## config.mk

```make
export PLATFORM = asap7
export DESIGN_NAME = mmio_arbiter
export DESIGN_NICKNAME = d
export VERILOG_FILES = /design/src/rtl/mmio_arbiter_pkg.sv /design/src/rtl/mmio_arbiter.sv
export SDC_FILE = /design/constraint.sdc
export NUM_CORES = 1
export LEC_CHECK = 0
export ABC_AREA = 1
export ABC_CLOCK_PERIOD_IN_PS = 495
export BUFFER_PORTS_ARGS = -buffer_cell BUFx2_ASAP7_75t_R
export CAP_MARGIN = 20
export CORE_MARGIN = 1
export CORE_UTILIZATION = 45
export CORNER = BC
export CTS_BUF_LIST = BUFx8_ASAP7_75t_R
export DETAILED_ROUTE_END_ITERATION = 16
export PLACE_DENSITY = 0.74
export RECOVER_POWER = 100
export REMOVE_ABC_BUFFERS = 1
export SYNTH_ARGS = -nofsm -noshare
export SYNTH_HDL_FRONTEND = slang
export SYNTH_SLANG_ARGS = --single-unit
export TNS_END_PERCENT = 100
```

## constraint.sdc

```tcl
# times in ps, capacitances in fF
create_clock -name clk -period 495 [get_ports clk]
set_input_delay 99 -clock clk [delete_from_list [all_inputs] [get_ports clk]]
set_output_delay 99 -clock clk [all_outputs]
set_load 2 [all_outputs]
```

## src/rtl/mmio_arbiter_pkg.sv

```systemverilog
// Shared definitions for the two-requester MMIO arbiter: FSM encoding,
// requester indices and the data returned when a read times out.
package mmio_arbiter_pkg;

  typedef enum logic [1:0] {
    ST_IDLE      = 2'd0,
    ST_ISSUE     = 2'd1,
    ST_WAIT_READ = 2'd2,
    ST_RESPOND   = 2'd3
  } state_t;

  localparam logic REQ_D = 1'b0;
  localparam logic REQ_I = 1'b1;

  localparam logic [31:0] TIMEOUT_DATA = 32'hDEADBEEF;

endpackage

```

## src/rtl/mmio_arbiter.sv

```systemverilog
// Arbitrates a data-side and an instruction-side requester onto one MMIO
// command port, one transaction in flight at a time, with a read timeout.
module mmio_arbiter
  import mmio_arbiter_pkg::*;
#(
  parameter int unsigned ROUND_ROBIN    = 1,
  parameter int unsigned TIMEOUT_CYCLES = 255
) (
  input  logic        clk,
  input  logic        rst,
  input  logic        d_cmd_start,
  input  logic        d_cmd_write,
  output logic        d_cmd_ready,
  input  logic [31:0] d_addr,
  input  logic [31:0] d_wdata,
  output logic [31:0] d_rdata,
  output logic        d_rdata_valid,
  input  logic        i_cmd_start,
  input  logic        i_cmd_write,
  output logic        i_cmd_ready,
  input  logic [31:0] i_addr,
  input  logic [31:0] i_wdata,
  output logic [31:0] i_rdata,
  output logic        i_rdata_valid,
  output logic        mem_cmd_start,
  output logic        mem_cmd_write,
  output logic [31:0] mem_addr,
  output logic [31:0] mem_wdata,
  input  logic        mem_cmd_ready,
  input  logic        mem_rdata_valid,
  input  logic [31:0] mem_rdata
);

  localparam int CNT_W = (TIMEOUT_CYCLES < 2) ? 1 : $clog2(TIMEOUT_CYCLES + 1);
  localparam logic [CNT_W-1:0] CNT_MAX = CNT_W'(TIMEOUT_CYCLES);

  state_t            state_reg, state_next;
  logic              hold_write_reg;
  logic [31:0]       hold_addr_reg;
  logic [31:0]       hold_wdata_reg;
  logic              winner_reg;
  logic              last_grant_reg;
  logic [CNT_W-1:0]  wait_cnt_reg;
  logic [31:0]       d_rdata_reg;
  logic [31:0]       i_rdata_reg;

  logic              accept;
  logic              grant;
  logic              capture;
  logic [31:0]       capture_data;

  always_comb begin
    state_next   = state_reg;
    accept       = 1'b0;
    grant        = REQ_D;
    capture      = 1'b0;
    capture_data = mem_rdata;
    case (state_reg)
      ST_IDLE: begin
        if (d_cmd_start || i_cmd_start) begin
          accept     = 1'b1;
          state_next = ST_ISSUE;
          if (d_cmd_start && i_cmd_start) begin
            // Fixed priority keeps D; round robin hands the tie to whoever lost last time.
            grant = (ROUND_ROBIN != 0 && last_grant_reg == REQ_D) ? REQ_I : REQ_D;
          end else begin
            grant = d_cmd_start ? REQ_D : REQ_I;
          end
        end
      end
      ST_ISSUE: begin
        if (mem_cmd_ready) begin
          state_next = hold_write_reg ? ST_IDLE : ST_WAIT_READ;
        end
      end
      ST_WAIT_READ: begin
        if (mem_rdata_valid) begin
          capture    = 1'b1;
          state_next = ST_RESPOND;
        end else if (wait_cnt_reg >= CNT_MAX) begin
          capture      = 1'b1;
          capture_data = TIMEOUT_DATA;
          state_next   = ST_RESPOND;
        end
      end
      ST_RESPOND: state_next = ST_IDLE;
      default:    state_next = ST_IDLE;
    endcase
  end

  always_ff @(posedge clk) begin
    if (rst) begin
      state_reg      <= ST_IDLE;
      hold_write_reg <= 1'b0;
      hold_addr_reg  <= '0;
      hold_wdata_reg <= '0;
      winner_reg     <= REQ_D;
      last_grant_reg <= REQ_I;
      wait_cnt_reg   <= '0;
      d_rdata_reg    <= '0;
      i_rdata_reg    <= '0;
    end else begin
      state_reg <= state_next;
      if (accept) begin
        hold_write_reg <= (grant == REQ_D) ? d_cmd_write : i_cmd_write;
        hold_addr_reg  <= (grant == REQ_D) ? d_addr : i_addr;
        hold_wdata_reg <= (grant == REQ_D) ? d_wdata : i_wdata;
        winner_reg     <= grant;
        last_grant_reg <= grant;
      end
      if (state_reg == ST_ISSUE) begin
        wait_cnt_reg <= '0;
      end else if (state_reg == ST_WAIT_READ && !capture && wait_cnt_reg < CNT_MAX) begin
        wait_cnt_reg <= wait_cnt_reg + CNT_W'(1);
      end
      if (capture) begin
        if (winner_reg == REQ_D) begin
          d_rdata_reg <= capture_data;
        end else begin
          i_rdata_reg <= capture_data;
        end
      end
    end
  end

  assign d_cmd_ready   = (state_reg == ST_IDLE);
  assign i_cmd_ready   = (state_reg == ST_IDLE);
  assign d_rdata       = d_rdata_reg;
  assign i_rdata       = i_rdata_reg;
  assign d_rdata_valid = (state_reg == ST_RESPOND) && (winner_reg == REQ_D);
  assign i_rdata_valid = (state_reg == ST_RESPOND) && (winner_reg == REQ_I);
  // The command is only offered downstream in the cycle it is actually taken.
  assign mem_cmd_start = (state_reg == ST_ISSUE) && mem_cmd_ready;
  assign mem_cmd_write = hold_write_reg;
  assign mem_addr      = hold_addr_reg;
  assign mem_wdata     = hold_wdata_reg;

endmodule

```

# Word level (Yosys, flattened, before mapping)

Index checks and enable logic that the tools add are counted.

Bitwise logic cells: 1
Muxes and demuxes: 22
Div/mod/pow operators: 0
$mul: 0
$lt $le $gt $ge: 2
Reduce and logical (&&, ||, !) cells: 13
Equality and inequality tests: 6
Shift-type cells: 0
$add $sub $neg: 1

Operators with widths:

| kind                                                             | number |
|---|---|
| 32-bit 2-to-1 mux                                                | 5 |
| 1-bit 2-to-1 mux                                                 | 11 |
| 2-bit 2-to-1 mux                                                 | 5 |
| 8-bit by 1-bit adder with 8-bit output (second input constant)   | 1 |
| 8-bit >= comparator (second input constant)                      | 1 |
| 8-bit < comparator (second input constant)                       | 1 |
| 2-bit one-hot mux with 4 select lines                            | 1 |
| 1-bit logical AND                                                | 6 |
| 2-bit == test (second input constant)                            | 2 |
| 2-bit AND reduction                                              | 2 |
| 3-bit != test (second input constant)                            | 1 |
| 3-bit AND reduction                                              | 1 |
| 2-bit by 1-bit == test with 1-bit output (second input constant) | 1 |
| 2-bit logical NOT                                                | 1 |
| 2-bit by 1-bit != test with 1-bit output (second input constant) | 1 |
| 2-bit != test (second input constant)                            | 1 |
| 2-bit OR reduction                                               | 1 |
| 1-bit logical NOT                                                | 1 |
| 1-bit logical OR                                                 | 1 |
| 1-bit inverter                                                   | 1 |

Memory bits (writable): 0
Logic and storage cells: 54
Output and inout port bits: 134
Bits in read-only memories: 0
Bits in latches: 0
Input port bits: 168
Memories: 0
Register bits: 141

# Depth between registers and ports, before layout

Gate-level depths: netlist of run 1.

Depth after elaboration: 7
Depth in mapped cells: 8
Depth with buffers taken out: 8

# Least setup slack after synthesis of run 1

No wires, ideal clock.

Path kind: input -> register
Start: input d_cmd_start
End: register hold_addr_reg[10], in the netlist mem_addr[10]
Slack: 267.2 ps
Cell stages on the path: 7
Path buffers: 2
Setup time: 15.0 ps
Data required time: 480.0 ps
Arrival: 212.8 ps
Cells stage by stage: NOR2x1 -> NOR2x2 -> INVx1 -> BUFx2 -> BUFx2 -> AO21x1 -> OA21x2

Cells in the longest elaborated chain, start to end: 5
Elaborated cells between the ends (all ways): 9
Classes of those cells: mux: 7; reduce/logical: 2

Ends and longest elaborated chain:

| what                                                  | RTL line                               | text |
|---|---|---|
| start, declared                                       | mmio_arbiter.sv:11                     | `input logic d_cmd_start,` |
| 1-bit 2-to-1 mux or 1-bit logical AND (tied branches) | mmio_arbiter.sv:67, mmio_arbiter.sv:63 |  |
| 1-bit 2-to-1 mux                                      | mmio_arbiter.sv:63                     | `if (d_cmd_start && i_cmd_start) begin` |
| 1-bit 2-to-1 mux                                      | mmio_arbiter.sv:60                     | `if (d_cmd_start \|\| i_cmd_start) begin` |
| 1-bit 2-to-1 mux                                      | mmio_arbiter.sv:58                     | `case (state_reg)` |
| 32-bit 2-to-1 mux                                     | mmio_arbiter.sv:106                    | `hold_addr_reg <= (grant == REQ_D) ? d_addr : i_addr;` |
| end signal, assigned                                  | mmio_arbiter.sv:106                    |  |
| end, declared                                         | mmio_arbiter.sv:39                     | `logic [31:0] hold_addr_reg;` |

Several ways; a longest one is shown, not always the timed one.
A chain may end at the register's enable or synchronous reset.

==> results_dict.tcl, run 1 <==
set metrics [dict create \
    peakVddDrop_mv 2.92 \
    syn-cell-area_um2 109 \
    grt_max_degree 128 \
    vias 8496 \
    routabilityCongestion 0.592 \
    status "finished, violations left" \
    cts-resized-gates 0 \
    setup_tns_ps 0 \
    arrival_ps 412 \
    clk_path_buf_depth 2 \
    synthToLayoutAreaGrowth_pct 22.4 \
    worst-setup-path-type "in -> reg" \
    drt_pass1_iterations 4 \
    cts.sink_count 141 \
    numCtsBuffers 17 \
    nFillCells 1317 \
    post-dp-hpwl_um 1880 \
    vias_per_cell 6.42 \
    tightest_slew_ps 385 \
    syn_avg_cell_area_um2 0.116 \
    postRouteAntennaNets 0 \
    fin_nets 1367 \
    port-buffer-count 301 \
    grt_pass1_wl_um 4000 \
    start_kind "input pin" \
    timing.final.crit_share 0.760 \
    drc_errors 0 \
    die_area_um2 308 \
    placeableCoreArea_um2 239 \
    track_usage 0.102 \
    finClkSkew_ps 2.62 \
    initial_utilization 0.456 \
    dpl_cell_area_um2 129 \
    ios 302 \
    synth-async-reset-ratio 0 \
    clk_latency_ps 47 \
    placementRows 57 \
    diodes 0 \
    postLayoutCellArea_um2 133 \
    clockRootBuffer "BUFx8" \
    synth-seq-cells 141 \
    post-cts-setup-buffers 0 \
    cts_tree "built" \
    synth_cell_types 23 \
    post_drt_wl_per_cell_um 1.96 \
    failed_checks "max-capacitance violations, max-slew violations" \
    drtIter0Drc 130 \
    endpoint_kind "flip-flop" \
    maxSlewHeadroom -0.204 \
    max_freq_mhz 2660 \
    finalSetupViolations 0 \
    final_hold_viol_count 0 \
    fin_crit_ps 376 \
    die_h_um 17.5 \
    crit_fanout 64 \
    power_density_mw_per_mm2 10000 \
    cts-htree-levels 4 \
    seq_area_frac_synth 0.378 \
    drive_gt1_frac 0.402 \
    grt_pass1_vias 7874 \
    synth_cells 939 \
    postCtsHoldBufs 0 \
    die_w_um 17.5 \
    cts.reportedPaths.clkPinSlew_ps 12 \
    overflow 0 \
    worstPathRequired_ps 530 \
    drv_cap 2 \
    rsz0062_at_grt "no" \
    hp-class "reg -> reg" \
    synthFlopType "DFFHQNx1" \
    maxSlewViolCount 129 \
    routed_wl_um 2600 \
    p_leak_nw 78.8 \
    yosysWarningCount 1 \
]
## cells by family (layout without fill, tap and decap cells)
logic type / count (synthesis) / in the layout / share of synthesized area
flip-flops: 141 / 141 / 0.378
AND/OR/NAND/NOR: 249 / 249 / 0.208
XOR/XNOR: 1 / 1 / 0.00147
buffers and inverters: 248 / 519 / 0.128
AO/OA/AOI/OAI: 300 / 300 / 0.285
## layout make-up
type	instances	area, µm²	share of cell area
clock inverters	10	0.802	0.00602
repair buffers	307	22.9	0.172
inverters	182	7.96	0.0598
flip-flops and latches	141	41.1	0.309
well taps	114	3.32	0.0250
multi-input cells	550	53.6	0.403
clock buffers	20	3.50	0.0263
## cells in the mapped netlist, types with 3 or more instances
master | instances | area share
NAND2x1 | 29 | 0.023
NAND2x2 | 3 | 0.0040
AND3x1 | 71 | 0.057
BUFx5 | 5 | 0.0054
NOR2x1 | 131 | 0.11
OAI21x1 | 83 | 0.089
AO21x1 | 68 | 0.055
BUFx6f | 9 | 0.012
DFFHQNx1 | 141 | 0.38
AND2x2 | 5 | 0.0040
OA21x2 | 136 | 0.13
INVx1 | 181 | 0.073
BUFx2 | 39 | 0.026
BUFx3 | 11 | 0.0088
NOR2x2 | 5 | 0.0067
AOI21x1 | 13 | 0.014
## routing by layer
layer  GRT usage  up-vias  routed length [µm]  part of all wire
M2         0.224     4287                 957              0.37
M6             0        0                   0                 0
M7             0        -                   0                 0
M3         0.168      596                1040              0.40
M5        0.0301        2                  99             0.038
M1             -     3475                   -                 -
M4        0.0863      136                 498              0.19
## final timing paths
check | from | end | slack, ps | depth (start not counted)
max | rst | i_rdata[30]$_SDFFE_PP0P_ | 119 | 5
min | wait_cnt_reg[7]$_SDFFE_PP0P_ | wait_cnt_reg[7]$_SDFFE_PP0P_ | 39 | 1
max reg2reg | state_reg[1]$_SDFFE_PP0P_ | d_rdata[22]$_SDFFE_PP0P_ | 153 | 7
min reg2reg | wait_cnt_reg[7]$_SDFFE_PP0P_ | wait_cnt_reg[7]$_SDFFE_PP0P_ | 39 | 1
## power breakdown
group / switching [mW] / internal [mW]
Clock: 0.172 / 0.192
Combinational: 0.217 / 0.229
Sequential: 0.0149 / 0.508
## layout by cell type (no fill, tap or decap), types with 2 or more instances in the layout
| cell type | instances |
|---|---|
| AND2x2 | 5 |
| AND3x1 | 72 |
| AO21x1 | 68 |
| AOI21x1 | 13 |
| BUFx2 | 301 |
| BUFx3 | 4 |
| BUFx8 | 20 |
| DFFHQNx1 | 141 |
| INVx1 | 182 |
| INVx2 | 3 |
| INVx3 | 2 |
| INVx4 | 3 |
| NAND2x1 | 28 |
| NAND2x2 | 4 |
| NAND3x1 | 2 |
| NOR2x1 | 133 |
| NOR2x2 | 3 |
| OA21x2 | 136 |
| OAI21x1 | 83 |
## worst max-delay path, cell delays in order
cell and delay, ps:
BUFx2 26, INVx1 142, BUFx24 60, OAI21x1 22
NOR2x1 10
## stage by stage
step                      power, mW  hold slack [ps]  setup WS [ps]  utilization  cells
after floorplan               0.891             36.8          -45.7            -    873
after global placement        0.962             39.0            189        0.542   1294
after detailed placement      0.963             39.3            191        0.542   1294
after CTS                      1.32             39.5            218        0.560   1324
after global routing           1.37             40.9            119        0.558   1324
final                          1.33             39.3            119        0.558   1324
Power figures use the tool's default switching activity.
==> run 2, diff against run 1 <==
--- a/config.mk
+++ b/config.mk
@@ -6,7 +6,7 @@
 export NUM_CORES = 1
 export LEC_CHECK = 0
 export ABC_AREA = 1
-export ABC_CLOCK_PERIOD_IN_PS = 495
+export ABC_CLOCK_PERIOD_IN_PS = 380
 export BUFFER_PORTS_ARGS = -buffer_cell BUFx2_ASAP7_75t_R
 export CAP_MARGIN = 20
 export CORE_MARGIN = 1
==> constraint.sdc (replaced) <==
# times in ps, capacitances in fF
create_clock -name clk -period 380 [get_ports clk]
set_input_delay 76 -clock clk [delete_from_list [all_inputs] [get_ports clk]]
set_output_delay 76 -clock clk [all_outputs]
set_load 2 [all_outputs]
==> results_dict.tcl, run 2 (synthesis results as in run 1) <==
set metrics [dict create \
    post-route-util 0.559 \
    fin_crit_ps 319 \
    synthToLayoutAreaGrowth_pct 22.5 \
    rsz0062_at_grt "no" \
    timing.final.crit_share 0.840 \
    cts_tree "built" \
    fin_nets 1372 \
    status "finished, final reports clean" \
    grt_pass1_vias 8021 \
    final_cell_mix "BUFx2 (303), INVx1 (183), DFFHQNx1 (141)" \
    post_drt_wl_per_cell_um 1.97 \
    maxSlewViolCount 0 \
    worst-setup-path-type "in -> reg" \
    crit_fanout 66 \
    postRouteAntennaNets 0 \
    overflow 0 \
    hp-class "reg -> reg" \
    post-dp-hpwl_um 1910 \
    clk_latency_ps 51 \
    drive_gt1_frac 0.403 \
    power_density_mw_per_mm2 12800 \
    finClkSkew_ps 7.04 \
    postCtsHoldBufs 0 \
    multi_input_comb_area_um2 53.6 \
    numCtsBuffers 17 \
    die_area_um2 308 \
    p_leak_nw 79.0 \
    vias_per_cell 6.48 \
    drt_pass1_iterations 4 \
    max_freq_mhz 3130 \
    diodes 0 \
    port-buffer-count 301 \
    arrival_ps 360 \
    vias 8619 \
    routed_wl_um 2620 \
    drv_cap 0 \
    maxSlewHeadroom 0.148 \
    drtIter0Drc 151 \
    drc_errors 0 \
    post-cts-setup-buffers 0 \
    nFillCells 1344 \
    finalSetupViolations 0 \
    setup_tns_ps 0 \
    worstPathRequired_ps 421 \
    endpoint_kind "flip-flop" \
    clk_path_buf_depth 2 \
    track_usage 0.104 \
    grt_max_degree 119 \
    ios 302 \
    cts-resized-gates 0 \
    cts.sink_count 141 \
    clockRootBuffer "BUFx8" \
    placementRows 57 \
    routabilityCongestion 0.581 \
    cts-htree-levels 4 \
    peakVddDrop_mv 3.78 \
    cts.reportedPaths.clkPinSlew_ps 14 \
    placeableCoreArea_um2 239 \
    tightest_slew_ps 273 \
    final_common_cell "BUFx2" \
    initial_utilization 0.456 \
    grt_pass1_wl_um 4070 \
    register_area_um2 41.1 \
    die_w_um 17.5 \
    die_h_um 17.5 \
    final_hold_viol_count 0 \
    start_kind "input pin" \
]
run 2: cell count changes in the layout (fill, tap and decap cells not counted), moves of 2 or more:
cell | previous run | this run
INVx5 | 1 | 4
INVx3 | 2 | 4
BUFx2 | 301 | 303
BUFx8 | 20 | 17
BUFx6f | 1 | 4
run 2: critical path, cell delays in order:
cell    delay [ps]
BUFx2           27
INVx1           69
BUFx2           80
OA21x2          33
OA21x2          16
run 2: worst paths after layout:
check                          startpoint                      endpoint  slack (ps)  cells past startpoint
max                                   rst     mem_addr[21]$_SDFFE_PP0P_          61                      5
min          wait_cnt_reg[7]$_SDFFE_PP0P_  wait_cnt_reg[7]$_SDFFE_PP0P_          39                      1
max reg2reg     state_reg[1]$_SDFFE_PP0P_      mem_addr[1]$_SDFFE_PP0P_          79                      6
min reg2reg  wait_cnt_reg[7]$_SDFFE_PP0P_  wait_cnt_reg[7]$_SDFFE_PP0P_          39                      1
run 2: per-stage QoR:
step / instances / total power [mW] / setup WS [ps] / hold WS (ps) / instance area [µm²]
6_report: 1331 / 1.71 / 60.6 / 38.7 / 133
5_1_grt: 1331 / 1.75 / 68.1 / 39.4 / 133
4_1_cts: 1331 / 1.70 / 130 / 38.5 / 134
3_5_place_dp: 1299 / 1.25 / 109 / 38.3 / 130
3_3_place_gp: 1299 / 1.25 / 112 / 37.5 / 130
2_1_floorplan: 873 / 1.16 / -138 / 36.8 / 103
run 2: power breakdown:
group | total, mW | internal, mW | switching [mW]
Sequential | 0.681 | 0.661 | 0.0195
Combinational | 0.559 | 0.276 | 0.283
Clock | 0.465 | 0.224 | 0.241
run 2: metal layers:
| metal | track usage | up-vias | wire (µm) |
|---|---|---|---|
| M1 | - | 3487 | - |
| M2 | 0.226 | 4403 | 941 |
| M3 | 0.178 | 618 | 1080 |
| M4 | 0.0808 | 111 | 491 |
| M5 | 0.0309 | 0 | 104 |
| M6 | 0 | 0 | 0 |
| M7 | 0 | - | 0 |
run 2: layout make-up:
class,count,share of cell area
clock buffers,17,0.0223
flip-flops and latches,141,0.308
inverters,182,0.0598
well taps,114,0.0249
clock inverters,15,0.00919
repair buffers,312,0.173
multi-input cells,550,0.402
==> run 3, diff against run 2 <==
--- a/config.mk
+++ b/config.mk
@@ -6,7 +6,7 @@
 export NUM_CORES = 1
 export LEC_CHECK = 0
 export ABC_AREA = 1
-export ABC_CLOCK_PERIOD_IN_PS = 380
+export ABC_CLOCK_PERIOD_IN_PS = 280
 export BUFFER_PORTS_ARGS = -buffer_cell BUFx2_ASAP7_75t_R
 export CAP_MARGIN = 20
 export CORE_MARGIN = 1
@@ -14,7 +14,7 @@
 export CORNER = BC
 export CTS_BUF_LIST = BUFx8_ASAP7_75t_R
 export DETAILED_ROUTE_END_ITERATION = 16
-export PLACE_DENSITY = 0.74
+export PLACE_DENSITY = 0.76
 export RECOVER_POWER = 100
 export REMOVE_ABC_BUFFERS = 1
 export SYNTH_ARGS = -nofsm -noshare
==> constraint.sdc (replaced) <==
# times in ps, capacitances in fF
create_clock -name clk -period 280 [get_ports clk]
set_input_delay 56 -clock clk [delete_from_list [all_inputs] [get_ports clk]]
set_output_delay 56 -clock clk [all_outputs]
set_load 2 [all_outputs]
==> results_dict.tcl, run 3 (synthesis results as in run 1) <==
set metrics [dict create \
    status "finished, final reports clean" \
    fin_nets 1380 \
    drtIter0Drc 170 \
    drc_errors 0 \
    die_h_um 17.5 \
    arrival_ps 293 \
    instances_no_fill 1339 \
    post-cts-setup-buffers 0 \
    cts.reportedPaths.clkPinSlew_ps 15 \
    route.m3.wl_um 1110 \
    drv_cap 0 \
    maxSlewViolCount 0 \
    rsz0062_at_grt "no" \
    die_w_um 17.5 \
    min_to "i_rdata[8]$_SDFFE_PP0P_" \
    r2r_cells 5 \
    ios 302 \
    peakVddDrop_mv 4.62 \
    max_freq_mhz 3970 \
    track_usage 0.104 \
    routed_wl_um 2650 \
    grt_max_degree 95 \
    numCtsBuffers 17 \
    clk_latency_ps 49 \
    final_cell_mix "BUFx2 (305), INVx1 (180), DFFHQNx1 (141)" \
    finalSetupViolations 0 \
    worst-setup-path-type "reg -> reg" \
    rr_startpoint "state_reg[1]$_SDFFE_PP0P_" \
    vias 8629 \
    grt_pass1_wl_um 4070 \
    timing.final.crit_share 0.899 \
    die_area_um2 308 \
    finalPower_mw 2.33 \
    vias_per_cell 6.44 \
    p_leak_nw 80.5 \
    hold_depth 2 \
    synthToLayoutAreaGrowth_pct 24.1 \
    power_density_mw_per_mm2 17300 \
    layout_setup_ws_ps 28.1 \
    nFillCells 1289 \
    routabilityCongestion 0.582 \
    placeableCoreArea_um2 239 \
    drive_gt1_frac 0.409 \
    cts_tree "built" \
    clk_path_buf_depth 2 \
    worstPathRequired_ps 321 \
    m2_length_um 953 \
    post-place-ws_ps 53.4 \
    crit_fanout 94 \
    cts-htree-levels 4 \
    fin_crit_ps 252 \
    clockRootBuffer "BUFx8" \
    cts.sink_count 141 \
    start_kind "flip-flop" \
    drt_pass1_iterations 4 \
    initial_utilization 0.456 \
    cts-resized-gates 0 \
    r2r_end "mem_wdata[2]$_SDFFE_PP0P_" \
    hp-class "in -> reg" \
    tightest_slew_ps 243 \
    holdWs_ps 28.0 \
    post-dp-hpwl_um 1960 \
    min_from "rst" \
    maxSlewHeadroom 0.241 \
    reg2reg_slack_ps 28 \
    endpoint_kind "flip-flop" \
    setup_tns_ps 0 \
    diodes 0 \
    final_hold_viol_count 0 \
    final_common_cell "BUFx2" \
    overflow 0 \
    dp.cells 1307 \
    port-buffer-count 301 \
    post_drt_wl_per_cell_um 1.98 \
    postCtsHoldBufs 0 \
    finClkSkew_ps 4.13 \
    wl_m4_um 483 \
    postRouteAntennaNets 0 \
    placementRows 57 \
    grt_pass1_vias 8190 \
]
## run 3: cell types whose count changed in the layout (fill, tap and decap cells not counted), sizes merged
cell / delta
BUF: +8
INV: -2
CKINVDC: +2
## run 3: layer usage
layer / part of all wire / up-vias / global-route usage
M1: - / 3503 / -
M2: 0.36 / 4389 / 0.222
M3: 0.42 / 622 / 0.180
M4: 0.18 / 115 / 0.0838
M5: 0.037 / 0 / 0.0288
M6: 0 / 0 / 0
M7: 0 / - / 0
## run 3: how the worst max path moves through the flow
stage                            startpoint                      endpoint  slack, ps  cells after the start
2_1_floorplan                           rst  wait_cnt_reg[1]$_SDFFE_PP0P_       -218                      5
3_3_place_gp                mem_rdata_valid       i_rdata[3]$_SDFFE_PP0P_         56                      8
3_5_place_dp                mem_rdata_valid       d_rdata[7]$_SDFFE_PP0P_         53                      8
4_1_cts             winner_reg$_SDFFE_PP0P_                 i_rdata_valid         51                      3
5_1_grt        wait_cnt_reg[0]$_SDFFE_PP0P_       i_rdata[1]$_SDFFE_PP0P_         24                      8
6_report          state_reg[1]$_SDFFE_PP0P_     mem_wdata[2]$_SDFFE_PP0P_         28                      5
## run 3: power by group
group          internal (mW)  switching [mW]  leakage [nW]
clock                  0.311           0.345          3.67
combinational          0.369           0.386          53.9
sequential             0.898          0.0269          22.9
total                   1.58           0.758          80.5
## run 3: critical path: stages (launching register included)
cell and delay (ps):
DFFHQNx1 51, NAND2x1 15, NOR2x2 14, BUFx3 43, OA21x2 40, OA21x2 16
## run 3: through the flow
step / area (µm²) / utilization
after floorplan: 103 / -
after global placement: 131 / 0.549
after detailed placement: 131 / 0.549
after CTS: 136 / 0.569
after global routing: 135 / 0.566
final: 135 / 0.566
## run 3: area by class of cell
type,instances,area [µm²],area share
multi-input combinational,550,53.5,0.396
sequential,141,41.1,0.305
timing repair buffer,320,24.2,0.180
inverter,182,8.02,0.0594
tap,114,3.32,0.0246
clock buffer,17,2.97,0.0220
clock inverter,15,1.82,0.0135
